==> src/rtl/fifo_pkg.sv <==
// Shared sizing helpers for the synchronous FIFO: ceiling log2 and the
// derived pointer and occupancy widths.
package fifo_pkg;

  function automatic int clog2(input int value);
    int r;
    int v;
    r = 0;
    v = value - 1;
    while (v > 0) begin
      r++;
      v = v >> 1;
    end
    return r;
  endfunction

  // Occupancy runs 0..WORDS inclusive, so it needs one more code than a pointer.
  function automatic int count_width(input int words);
    return clog2(words + 1);
  endfunction

  function automatic int ptr_width(input int words);
    return (words > 1) ? clog2(words) : 1;
  endfunction

endpackage

==> src/rtl/fifo_sync_param_mem.sv <==
// WORDS x N register array with one synchronous write port and one
// asynchronous read port; contents are never cleared.
module fifo_sync_param_mem
  import fifo_pkg::*;
#(
  parameter int N     = 8,
  parameter int WORDS = 4
) (
  input  logic                       clk,
  input  logic                       we,
  input  logic [ptr_width(WORDS)-1:0] wr_addr,
  input  logic [N-1:0]               wr_data,
  input  logic [ptr_width(WORDS)-1:0] rd_addr,
  output logic [N-1:0]               rd_data
);

  logic [N-1:0] mem [WORDS];

  // NOTE: storage has no reset; occupancy state alone decides which words are valid.
  always_ff @(posedge clk) begin
    if (we) begin
      mem[wr_addr] <= wr_data;
    end
  end

  assign rd_data = mem[rd_addr];

endmodule

==> src/rtl/fifo_sync_param.sv <==
// Synchronous first-word-fall-through FIFO with occupancy flags, MSB-word
// detection and sticky overflow/underflow errors.
module fifo_sync_param
  import fifo_pkg::*;
#(
  parameter int N         = 8,
  parameter int WORDS     = 4,
  parameter int AF_MARGIN = 1,
  parameter int AE_MARGIN = 1
) (
  input  logic                         CLK,
  input  logic                         RESET,
  input  logic [N-1:0]                 DIN,
  input  logic                         SI,
  input  logic                         SO,
  input  logic                         SLEEPER,
  output logic [N-1:0]                 DOUT,
  output logic                         IREADY,
  output logic                         OREADY,
  output logic [WORDS-1:0]             FOUT,
  output logic [count_width(WORDS)-1:0] COUNT,
  output logic                         AFULL,
  output logic                         AEMPTY,
  output logic                         DETECT1,
  output logic                         OVF,
  output logic                         UNF
);

  localparam int CW = count_width(WORDS);
  localparam int PW = ptr_width(WORDS);
  localparam logic [PW-1:0] LAST_PTR = PW'(WORDS - 1);

  logic [PW-1:0] wr_ptr;
  logic [PW-1:0] rd_ptr;
  logic [CW-1:0] count;
  logic [CW-1:0] msb_count;
  logic          ovf;
  logic          unf;
  logic          push;
  logic          pop;
  logic          push_msb;
  logic          pop_msb;
  logic [N-1:0]  rd_data;

  // Explicit wrap so a non power-of-two depth never walks past the last word.
  function automatic logic [PW-1:0] next_ptr(input logic [PW-1:0] ptr);
    return (ptr == LAST_PTR) ? '0 : ptr + 1'b1;
  endfunction

  assign push     = SI & IREADY;
  assign pop      = SO & OREADY;
  assign push_msb = push & DIN[N-1];
  assign pop_msb  = pop & rd_data[N-1];

  fifo_sync_param_mem #(
    .N     (N),
    .WORDS (WORDS)
  ) u_mem (
    .clk     (CLK),
    .we      (push & ~RESET),
    .wr_addr (wr_ptr),
    .wr_data (DIN),
    .rd_addr (rd_ptr),
    .rd_data (rd_data)
  );

  // NOTE: state registers use non-blocking assignments so every flop samples pre-edge values.
  always_ff @(posedge CLK) begin
    if (RESET) begin
      wr_ptr    <= '0;
      rd_ptr    <= '0;
      count     <= '0;
      msb_count <= '0;
      ovf       <= 1'b0;
      unf       <= 1'b0;
    end else begin
      if (push) wr_ptr <= next_ptr(wr_ptr);
      if (pop)  rd_ptr <= next_ptr(rd_ptr);

      if (push && !pop)      count <= count + 1'b1;
      else if (pop && !push) count <= count - 1'b1;

      if (push_msb && !pop_msb)      msb_count <= msb_count + 1'b1;
      else if (pop_msb && !push_msb) msb_count <= msb_count - 1'b1;

      if (SI && !IREADY) ovf <= 1'b1;
      if (SO && !OREADY) unf <= 1'b1;
    end
  end

  // NOTE: default assignment first so the loop cannot leave any bit unassigned and infer a latch.
  always_comb begin
    FOUT = '0;
    for (int i = 0; i < WORDS; i++) begin
      FOUT[i] = (count > CW'(i));
    end
  end

  assign COUNT   = count;
  assign IREADY  = (count != CW'(WORDS));
  assign OREADY  = (count != '0);
  assign DOUT    = OREADY ? rd_data : '0;
  assign AFULL   = (count >= CW'(WORDS - AF_MARGIN));
  assign AEMPTY  = (count <= CW'(AE_MARGIN));
  assign DETECT1 = SLEEPER | (msb_count != '0);
  assign OVF     = ovf;
  assign UNF     = unf;

endmodule

==> config.mk <==
export PLATFORM = ihp-sg13g2
export DESIGN_NAME = fifo_sync_param
export DESIGN_NICKNAME = d
export VERILOG_FILES = /design/src/rtl/fifo_pkg.sv /design/src/rtl/fifo_sync_param_mem.sv /design/src/rtl/fifo_sync_param.sv
export SDC_FILE = /design/constraint.sdc
export NUM_CORES = 1
export LEC_CHECK = 0
export BUFFER_PORTS_ARGS = -buffer_cell sg13g2_buf_4
export CAP_MARGIN = 20
export CORE_UTILIZATION = 55
export CTS_CLUSTER_SIZE = 6
export DETAILED_ROUTE_END_ITERATION = 10
export HOLD_SLACK_MARGIN = 0.1
export PLACE_DENSITY = 0.77
export SETUP_SLACK_MARGIN = 0.5
export SLEW_MARGIN = 40
export SYNTH_ARGS = -nofsm -noshare
export SYNTH_HDL_FRONTEND = slang
export SYNTH_HIERARCHICAL = 1
export SYNTH_SLANG_ARGS = --single-unit
==> constraint.sdc <==
create_clock -name CLK -period 1.95 [get_ports CLK]
set_input_delay 0.195 -clock CLK [delete_from_list [all_inputs] [get_ports CLK]]
set_output_delay 0.195 -clock CLK [all_outputs]
set_load 0.05 [all_outputs]
==> results by group, run 1 <==
Place
  – Placed cells: 253
  – Hpwl dp: 4.746 mm
  – # port buffers: 34
  – RePlAce Congestion: 0.4698

Run status
  – Status: completed

Synthesis
  – Most used flip-flop cell after synthesis: dfrbpq_1
  – Yosys reg bits: 44
  – Synth cell types: 31
  – Simple-gate portion of the synthesized area: 11.87%
  – Largest family of logic cells by synthesized area: multiplexers
  – Synth warnings: 4
  – Mapped Cells: 181
  – Mean Syn Cell Area: 22.21 um^2
  – XOR/XNOR share of the synthesized area: 1.805%
  – Area of the mapped netlist: 4021 um^2
  – Register area share after synthesis: 53.61%
  – Mux cell area share after synthesis: 23.38%
  – Compound-Gate Fraction of Synth Area: 4.059%

Power
  – Leak: 159.0 nW
  – Maximum vdd ir drop: 0.002672 V
  – Power per cell area: 460.4 nW/um^2

Critical path
  – R2r startpoint: COUNT[0]$_SDFFE_PP0P_
  – Worst Setup Start Kind: flop
  – Crit path from: COUNT[2]$_SDFFE_PP0P_
  – Crit. End Element: primary output
  – Required @ worst endpoint: 1.75 ns
  – Critical path class: flop to primary output
  – CP Max Fanout: 8
  – Critical Path AT: 1.15 ns

Floorplanning
  – Row cnt: 22
  – Initial core utilization: 56.91%
  – Core ar.: 7065 um^2
  – IO Pins: 35
  – Die H: 120.5 um
  – Die area: 14520 um^2
  – Tapcell Cnt: 0
  – Die Width: 120.5 um

Clocking
  – Largest buffer count on any clock path: 2
  – Clk slew on worst S/H paths: 0.04 ns
  – Skew-Pair Late Insertion Delay: 0.22 ns
  – # clock sinks: 44
  – # H-tree levels: 3
  – Root buf cell: buf_4
  – CTS buffer count: 9
  – CTS tree: done
  – CTS hold repair buffers: 0

Timing
  – FMAX: 0.7410 GHz
  – Fin. Hold Viols: 0
  – Count of pins over their slew limit: 0
  – Hold slack: 0.1745 ns
  – RSZ-0062 raised after global routing: no
  – Clk_skew: 0.003703 ns
  – Worst Max-Slew Pin Slew: 0.2818 ns
  – Final period utilization: 69.20%
  – Max-fanout violation count: 0
  – Final setup fails: 0
  – Final setup TNS: 0 ns
  – Fin crit period: 1.349 ns
  – Slew Limit Headroom: 88.76%

Finish
  – Most common cell after layout, fill and taps aside: buf_4
  – Ant. Diodes: 0
  – Post-Layout Cell Count: 274
  – Syn-to-layout area delta: 24.19%
  – Most frequent cells in the layout: 45 x buf_4, 44 x tiehi, 41 x dfrbpq_1
  – Nets: 285
  – Share of cells above drive strength 1: 21.17%

GRT
  – Vias in the first global route: 1629
  – Largest net degree at the start of global routing: 9
  – Grt total ovfl: 0
  – Initial antenna violation count: 0
  – First-pass GRT wire length: 10.32 mm
  – GRT Util Overall: 6.449%

Drt
  – Wire length on Metal2: 3.410 mm
  – Vias per cell: 5.464
  – # DRC: 0
  – Vias post-DR: 1497
  – Final WL: 6.433 mm
  – DR WL/cell: 23.48 um
  – Post-route ant nets: 0
  – DR WL Metal3: 2.876 mm
  – Initial DRC Count: 39
  – Detailed Routing Iterations Pass 1: 4
  – Metal4 wire len: 146 um

Hold path
  – HP Class: input port to flop
  – Worst hold path startpoint: DIN[0]

Job
  – Max-cap viol count: 0
## kinds of logic (layout without fill, tap and decap cells)
| family | Yosys count | in the layout |
|---|---|---|
| xor+xnor | 5 | 5 |
| buf+inv | 19 | 70 |
| compound gates | 17 | 17 |
| flops | 44 | 44 |
| other cells | 2 | 44 |
| mux | 43 | 43 |
| simple gates | 51 | 51 |
## synth_stat cells (2+ instances only)
cell type | n | area, um^2
tiehi | 2 | 14.52
nor2b_1 | 4 | 36.29
nand3b_1 | 2 | 25.40
nand2b_1 | 3 | 27.22
nand3_1 | 5 | 45.36
o21ai_1 | 4 | 36.29
nor2_1 | 16 | 116.1
buf_2 | 5 | 45.36
mux2_1 | 35 | 635.0
mux4_1 | 8 | 304.8
and2_1 | 9 | 81.65
a22oi_1 | 3 | 32.55
nor3_1 | 2 | 18.14
xor2_1 | 4 | 58.06
inv_1 | 4 | 21.77
a21oi_1 | 9 | 81.65
buf_1 | 6 | 43.55
dfrbpq_1 | 44 | 2156
nor3_2 | 3 | 48.99
nand2_1 | 2 | 14.52
## area by class of cell
type | instances | area, um^2
sequential | 44 | 2161
fill | 336 | 2072
multi-input combinational | 116 | 1653
timing repair buffer | 51 | 665.9
tie | 44 | 319.3
clock buffer | 9 | 130.6
inverter | 6 | 41.73
clock inverter | 4 | 21.77
## stage by stage
step | cell area, um^2 | power, mW | setup WS [ns] | util (%)
final | 4993 | 2.299 | 0.6005 | 70.67
after floorplan | 4329 | 1.824 | 0.5405 | -
after detailed placement | 4730 | 1.935 | 0.4192 | 66.95
after global placement | 4730 | 1.925 | 0.4497 | 66.95
after CTS | 4977 | 2.310 | 0.5077 | 70.44
after global routing | 4993 | 2.386 | 0.4881 | 70.67
## sequential cells by signal, summed over array words and instances (netlist names)
register	flops
COUNT	3
OVF	1
UNF	1
msb_count	3
rd_ptr	2
u_mem/mem	32
wr_ptr	2
## critical path, cell delays in order (launching register included)
cell,delay (ns)
dfrbpq_1,0.24
nor3_2,0.17
inv_2,0.12
buf_1,0.18
and2_1,0.12
buf_4,0.10
## path summary, 6_finish.rpt
path	endpoint	slack, ns	depth (start not counted)
hold reg to reg	OVF$_SDFFE_PP0P_	0.29	2
hold / removal	u_mem/mem[0][0]$_DFFE_PP_	0.17	2
setup reg to reg	u_mem/mem[2][1]$_DFFE_PP_	0.64	7
setup / recovery	DOUT[2]	0.60	5
## report_power, final
part / switching (mW) / internal, mW
clock: 0.198 / 0.176
combinational: 0.163 / 0.217
sequential: 0.0729 / 1.47
## per-layer routing
layer   global-route usage (%)  vias to the layer above  share of wire (%)
Metal5                       0                        -                  0
Metal2                   15.70                      660                 53
Metal4                       0                        0                2.3
Metal1                       -                      816                  -
Metal3                   10.66                       21                 45
## repair_timing
action / CTS / global route
pin swaps: 4 / 1
setup buffers: 6 / 2
setup endpoints to repair: 35 / 4
gates resized for setup: 2 / 1
(Power assumes the default switching activity.)
==> run 2, diff against run 1 <==
--- a/config.mk
+++ b/config.mk
@@ -7,11 +7,11 @@
 export LEC_CHECK = 0
 export BUFFER_PORTS_ARGS = -buffer_cell sg13g2_buf_4
 export CAP_MARGIN = 20
-export CORE_UTILIZATION = 55
+export CORE_UTILIZATION = 51
 export CTS_CLUSTER_SIZE = 6
 export DETAILED_ROUTE_END_ITERATION = 10
 export HOLD_SLACK_MARGIN = 0.1
-export PLACE_DENSITY = 0.77
+export PLACE_DENSITY = 0.75
 export SETUP_SLACK_MARGIN = 0.5
 export SLEW_MARGIN = 40
 export SYNTH_ARGS = -nofsm -noshare
==> constraint.sdc (replaced) <==
create_clock -name CLK -period 1.1 [get_ports CLK]
set_input_delay 0.11 -clock CLK [delete_from_list [all_inputs] [get_ports CLK]]
set_output_delay 0.11 -clock CLK [all_outputs]
set_load 0.05 [all_outputs]
==> results by group, run 2 (synthesized netlist as in run 1, its figures left out) <==
Critical path
  – Critical Path AT: 1.22 ns
  – CP bufs+invs: 1
  – Critical path class: flop to flop
  – Critical Path, Cell by Cell: nand2b_2, o21ai_1, nor2_2, nand3_1, buf_2, mux2_1
  – Critical Path Stages: 6
  – Worst path max stage delay: 0.21 ns
  – CP top delay family: simple AND/OR/NAND/NOR gates
  – R2r startpoint: COUNT[0]$_SDFFE_PP0P_
  – Worst Setup Start Kind: flop
  – RR Endpoint: u_mem/mem[3][5]$_DFFE_PP_
  – Required @ worst endpoint: 1.22 ns
  – Flop-to-flop setup slack: -0.005 ns
  – Worst path slowest cell: dfrbpq_2
  – CP Max Fanout: 4
  – Crit. End Element: flop
  – Register-to-Register Path Depth: 6

Finish
  – Most common cell after layout, fill and taps aside: tiehi
  – Most frequent cells in the layout: 44 x tiehi, 36 x dfrbpq_1, 35 x mux2_1
  – Ant. Diodes: 0
  – Share of cells above drive strength 1: 34.81%
  – Multi-input logic area: 1715 um^2
  – Max FFs per register: 32
  – Sequential cell area: 2170 um^2
  – Nets: 324
  – Syn-to-layout area delta: 53.29%
  – Reg with most FFs: u_mem/mem
  – Fillers: 273

Timing
  – FMAX: 0.9049 GHz
  – Fin crit period: 1.105 ns
  – Max-fanout violation count: 0
  – Worst Max-Slew Pin Slew: 0.1683 ns
  – Final setup TNS: -0.02894 ns
  – Clk_skew: 0.01274 ns
  – Final setup fails: 8
  – Hold slack: 0.1188 ns
  – Final period utilization: 100.5%
  – Slew Limit Headroom: 93.29%
  – Count of pins over their slew limit: 0
  – RSZ-0062 raised after global routing: yes
  – Fin. Hold Viols: 0
  – Final worst slack: -0.005095 ns

Place
  – RePlAce Congestion: 0.4714
  – Hpwl dp: 4.995 mm
  – Place WS: 0.04530 ns
  – # port buffers: 34

Drt
  – Wire length on Metal2: 4.893 mm
  – DR WL/cell: 26.35 um
  – Initial DRC Count: 125
  – Detailed Routing Iterations Pass 1: 4
  – DR WL Metal3: 3.004 mm
  – Final WL: 8.327 mm
  – Vias per cell: 5.459
  – Post-route ant nets: 0
  – Metal4 wire len: 430 um
  – # DRC: 0
  – Vias post-DR: 1725

Clocking
  – Largest buffer count on any clock path: 2
  – CTS buffer count: 9
  – # H-tree levels: 3
  – Skew-Pair Late Insertion Delay: 0.24 ns
  – # clock sinks: 44
  – Clk slew on worst S/H paths: 0.06 ns
  – CTS tree: done
  – Root buf cell: buf_4

Job
  – Max-cap viol count: 0

Hold path
  – HP Class: input port to flop
  – Worst hold path startpoint: SO
  – Worst Hold Depth: 4
  – Hold Path Sink: rd_ptr[0]$_SDFFE_PP0P_

Floorplanning
  – Initial core utilization: 52.36%
  – Core ar.: 7679 um^2
  – Die H: 123.8 um
  – Row cnt: 23
  – IO Pins: 35
  – Die Width: 123.8 um
  – Die area: 15320 um^2
  – Tapcell Cnt: 0

GRT
  – Grt total ovfl: 0
  – First-pass GRT wire length: 12.13 mm
  – GRT Util Overall: 7.204%
  – Largest net degree at the start of global routing: 9
  – Vias in the first global route: 1790
  – Initial antenna violation count: 0

Run status
  – Status: complete, but fails checks
  – Failing checks: setup timing

Power
  – Power, Total: 4.389 mW
  – Int Pwr: 3.526 mW
  – Gate power share: 21.2%
  – Sw power: 0.8627 mW
  – Reg power frac: 62.3%
  – Clock Power Share: 16.4%
  – Leak: 166.7 nW
  – Power per cell area: 712.0 nW/um^2
  – Switch share: 19.66%
  – Maximum vdd ir drop: 0.004836 V
-- run 2: how the worst max path moves through the flow --
| stage | startpoint | endpoint | slack, ns |
|---|---|---|---|
| global placement | rd_ptr[0]$_SDFFE_PP0P_ | msb_count[2]$_SDFFE_PP0P_ | 0.07 |
| detailed placement | COUNT[0]$_SDFFE_PP0P_ | u_mem/mem[3][5]$_DFFE_PP_ | 0.05 |
| finish | COUNT[0]$_SDFFE_PP0P_ | u_mem/mem[3][5]$_DFFE_PP_ | -0.005 |
| global route | COUNT[0]$_SDFFE_PP0P_ | u_mem/mem[3][5]$_DFFE_PP_ | -0.06 |
| CTS | rd_ptr[0]$_SDFFE_PP0P_ | DOUT[4] | 0.01 |
| floorplan | COUNT[0]$_SDFFE_PP0P_ | u_mem/mem[2][0]$_DFFE_PP_ | -0.26 |
-- run 2: routing by layer --
metal / share of wire [%] / vias to the layer above / track usage, %
Metal4: 5.2 / 0 / 0
Metal2: 59 / 768 / 19.77
Metal5: 0 / - / 0
Metal3: 36 / 56 / 10.32
Metal1: - / 901 / -
-- run 2: area by class of cell --
class	count	share of cell area (%)
clock buffer	12	2.473
clock inverter	4	0.3533
inverter	6	0.7948
multi-input combinational	116	27.82
sequential	44	35.21
tie	44	5.181
timing repair buffer	90	28.17
-- run 2: through the flow --
step / utilization [%] / instances / instance area [um^2]
after floorplan: - / 223 / 4471
after global placement: 63.75 / 265 / 4895
after detailed placement: 63.75 / 265 / 4895
after CTS: 74.01 / 302 / 5683
after global routing: 80.27 / 316 / 6164
final: 80.27 / 316 / 6164
-- run 2: worst register-to-register path: cells and delay by family, from the launching register on --
kind            cells  stage delay, ns
mux                 1            0.14
compound gates      1            0.09
flops               1            0.21
buf+inv             1            0.15
simple gates        3            0.38
-- run 2: repair_timing --
action	4_1_cts	5_1_grt
cloned	0	0
hold buffers	10	0
resized for setup	58	31
setup endpoints to repair	66	66
pin swaps	11	18
setup buffers	11	14
endpoints found under the hold margin	35	0
-- run 2: power by group through the flow --
stage	sequential, mW	combinational (mW)	clock [mW]
2_1_floorplan	2.73	0.549	0
4_1_cts	2.74	0.838	0.729
3_5_place_dp	2.77	0.697	0
6_report	2.74	0.932	0.721
3_3_place_gp	2.75	0.686	0
5_1_grt	2.77	0.995	0.800
==> run 3, diff against run 2 <==
--- a/config.mk
+++ b/config.mk
@@ -12,6 +12,7 @@
 export DETAILED_ROUTE_END_ITERATION = 10
 export HOLD_SLACK_MARGIN = 0.1
 export PLACE_DENSITY = 0.75
+export RECOVER_POWER = 100
 export SETUP_SLACK_MARGIN = 0.5
 export SLEW_MARGIN = 40
 export SYNTH_ARGS = -nofsm -noshare
==> constraint.sdc (replaced) <==
create_clock -name CLK -period 1 [get_ports CLK]
set_input_delay 0.1 -clock CLK [delete_from_list [all_inputs] [get_ports CLK]]
set_output_delay 0.1 -clock CLK [all_outputs]
set_load 0.05 [all_outputs]
==> results by group, run 3 (synthesized netlist as in run 1, its figures left out) <==
Run status
  – Status: complete, but fails checks
  – Failing checks: setup timing

Clocking
  – Largest buffer count on any clock path: 2
  – CTS buffer count: 9
  – Skew-Pair Late Insertion Delay: 0.23 ns
  – # H-tree levels: 3
  – Clk slew on worst S/H paths: 0.05 ns
  – # clock sinks: 44
  – CTS tree: done
  – Root buf cell: buf_4

Hold path
  – HP Class: input port to flop

Timing
  – Slew Limit Headroom: 91.27%
  – Fin crit period: 1.115 ns
  – Max-fanout violation count: 0
  – Worst Max-Slew Pin Slew: 0.2189 ns
  – Count of pins over their slew limit: 0
  – Final worst slack: -0.1146 ns
  – Final period utilization: 111.5%
  – FMAX: 0.8972 GHz
  – Fin. Hold Viols: 0
  – Clk_skew: 0.007668 ns
  – Final setup fails: 51
  – RSZ-0062 raised after global routing: yes

Critical path
  – Critical Path AT: 1.22 ns
  – Critical path class: flop to flop
  – CP top delay family: simple AND/OR/NAND/NOR gates
  – CP bufs+invs: 2
  – Required @ worst endpoint: 1.10 ns
  – Worst path slowest cell: dfrbpq_2
  – Worst Setup Start Kind: flop
  – Critical Path, Cell by Cell: nand2b_2, o21ai_1, nor2_2, inv_4, nor3_2, buf_8, mux2_1
  – Worst path max stage delay: 0.22 ns
  – CP Max Fanout: 8
  – Crit. End Element: flop

Finish
  – Reg with most FFs: u_mem/mem
  – Share of cells above drive strength 1: 35.65%
  – Sequential cell area: 2168 um^2
  – Syn-to-layout area delta: 56.95%
  – Final Core Density: 82.18%
  – Multi-input logic area: 1731 um^2
  – Most common cell after layout, fill and taps aside: tiehi
  – Ant. Diodes: 0
  – Nets: 325
  – Most frequent cells in the layout: 44 x tiehi, 37 x dfrbpq_1, 35 x mux2_1
  – Fillers: 242
  – Max FFs per register: 32
  – Post-Layout Cell Count: 317

Drt
  – Detailed Routing Iterations Pass 1: 5
  – Vias post-DR: 1871
  – Initial DRC Count: 109
  – Final WL: 9.393 mm
  – Post-route ant nets: 0
  – Vias per cell: 5.902
  – # DRC: 0
  – Metal4 wire len: 466 um
  – DR WL Metal3: 3.513 mm
  – DR WL/cell: 29.63 um
  – Wire length on Metal2: 5.413 mm

Floorplanning
  – Initial core utilization: 52.36%
  – Tapcell Cnt: 0
  – IO Pins: 35
  – Core ar.: 7679 um^2
  – Die Width: 123.8 um
  – Die area: 15320 um^2
  – Die H: 123.8 um
  – Row cnt: 23

Place
  – Placed cells: 267
  – Hpwl dp: 4.920 mm
  – RePlAce Congestion: 0.4681
  – # port buffers: 34

Job
  – Max-cap viol count: 0

GRT
  – Largest net degree at the start of global routing: 9
  – GRT Util Overall: 7.330%
  – Vias in the first global route: 1778
  – First-pass GRT wire length: 12.23 mm
  – Initial antenna violation count: 0
  – Grt total ovfl: 0

Power
  – Maximum vdd ir drop: 0.009451 V
  – Leak: 164.6 nW
  – Power per cell area: 777.3 nW/um^2
## run 3: cell types whose count changed in the layout (fill, tap and decap cells not counted), sizes merged
| cell | change |
|---|---|
| buf | +11 |
| dlygate4sd3 | -10 |
## run 3: what timing repair did
item / CTS / global route
endpoints found under the hold margin: 33 / 32
endpoints found under the setup margin: 66 / 66
pin swaps: 22 / 19
setup buffers: 16 / 18
resized for setup: 75 / 25
## run 3: area by class of cell
class                           count  area share, %
Clock buffer                       12          2.415
Clock inverter                      4         0.3450
Inverter                            6         0.8913
Multi-Input combinational cell    116          27.43
Sequential cell                    44          34.36
Tie cell                           44          5.060
Timing Repair Buffer               91          29.50
## run 3: report_power, final
part	internal, mW	total [mW]	switching (mW)
Combinational	0.666	1.09	0.422
Sequential	2.87	3.02	0.151
Clock	0.377	0.796	0.419
Total	3.91	4.91	0.992
## run 3: final timing paths
check | depth (start not counted) | to | slack [ns] | from
setup / recovery | 7 | u_mem/mem[2][7]$_DFFE_PP_ | -0.11 | COUNT[0]$_SDFFE_PP0P_
hold / removal | 2 | u_mem/mem[2][1]$_DFFE_PP_ | 0.07 | DIN[1]
setup reg to reg | 7 | u_mem/mem[2][7]$_DFFE_PP_ | -0.11 | COUNT[0]$_SDFFE_PP0P_
hold reg to reg | 1 | u_mem/mem[0][1]$_DFFE_PP_ | 0.32 | u_mem/mem[0][1]$_DFFE_PP_
## run 3: layer usage
layer,GRT usage (%),share of wire (%)
Metal5,0,0
Metal4,0.2153,5.0
Metal3,10.02,37
Metal2,20.54,58
## run 3: through the flow
| stage | TNS [ns] | worst slack [ns] | total power [mW] | area [um^2] | hold slack, ns |
|---|---|---|---|---|---|
| after floorplan | -9.824 | -0.3620 | 3.606 | 4487 | 0.2196 |
| after global placement | -0.01624 | -0.01585 | 3.795 | 4946 | 0.2782 |
| after detailed placement | -0.2093 | -0.02991 | 3.814 | 4946 | 0.2773 |
| after CTS | -0.9597 | -0.07732 | 4.768 | 5949 | 0.06135 |
| after global routing | -7.206 | -0.1791 | 5.081 | 6310 | 0.05219 |
| final | -3.470 | -0.1146 | 4.905 | 6310 | 0.06951 |
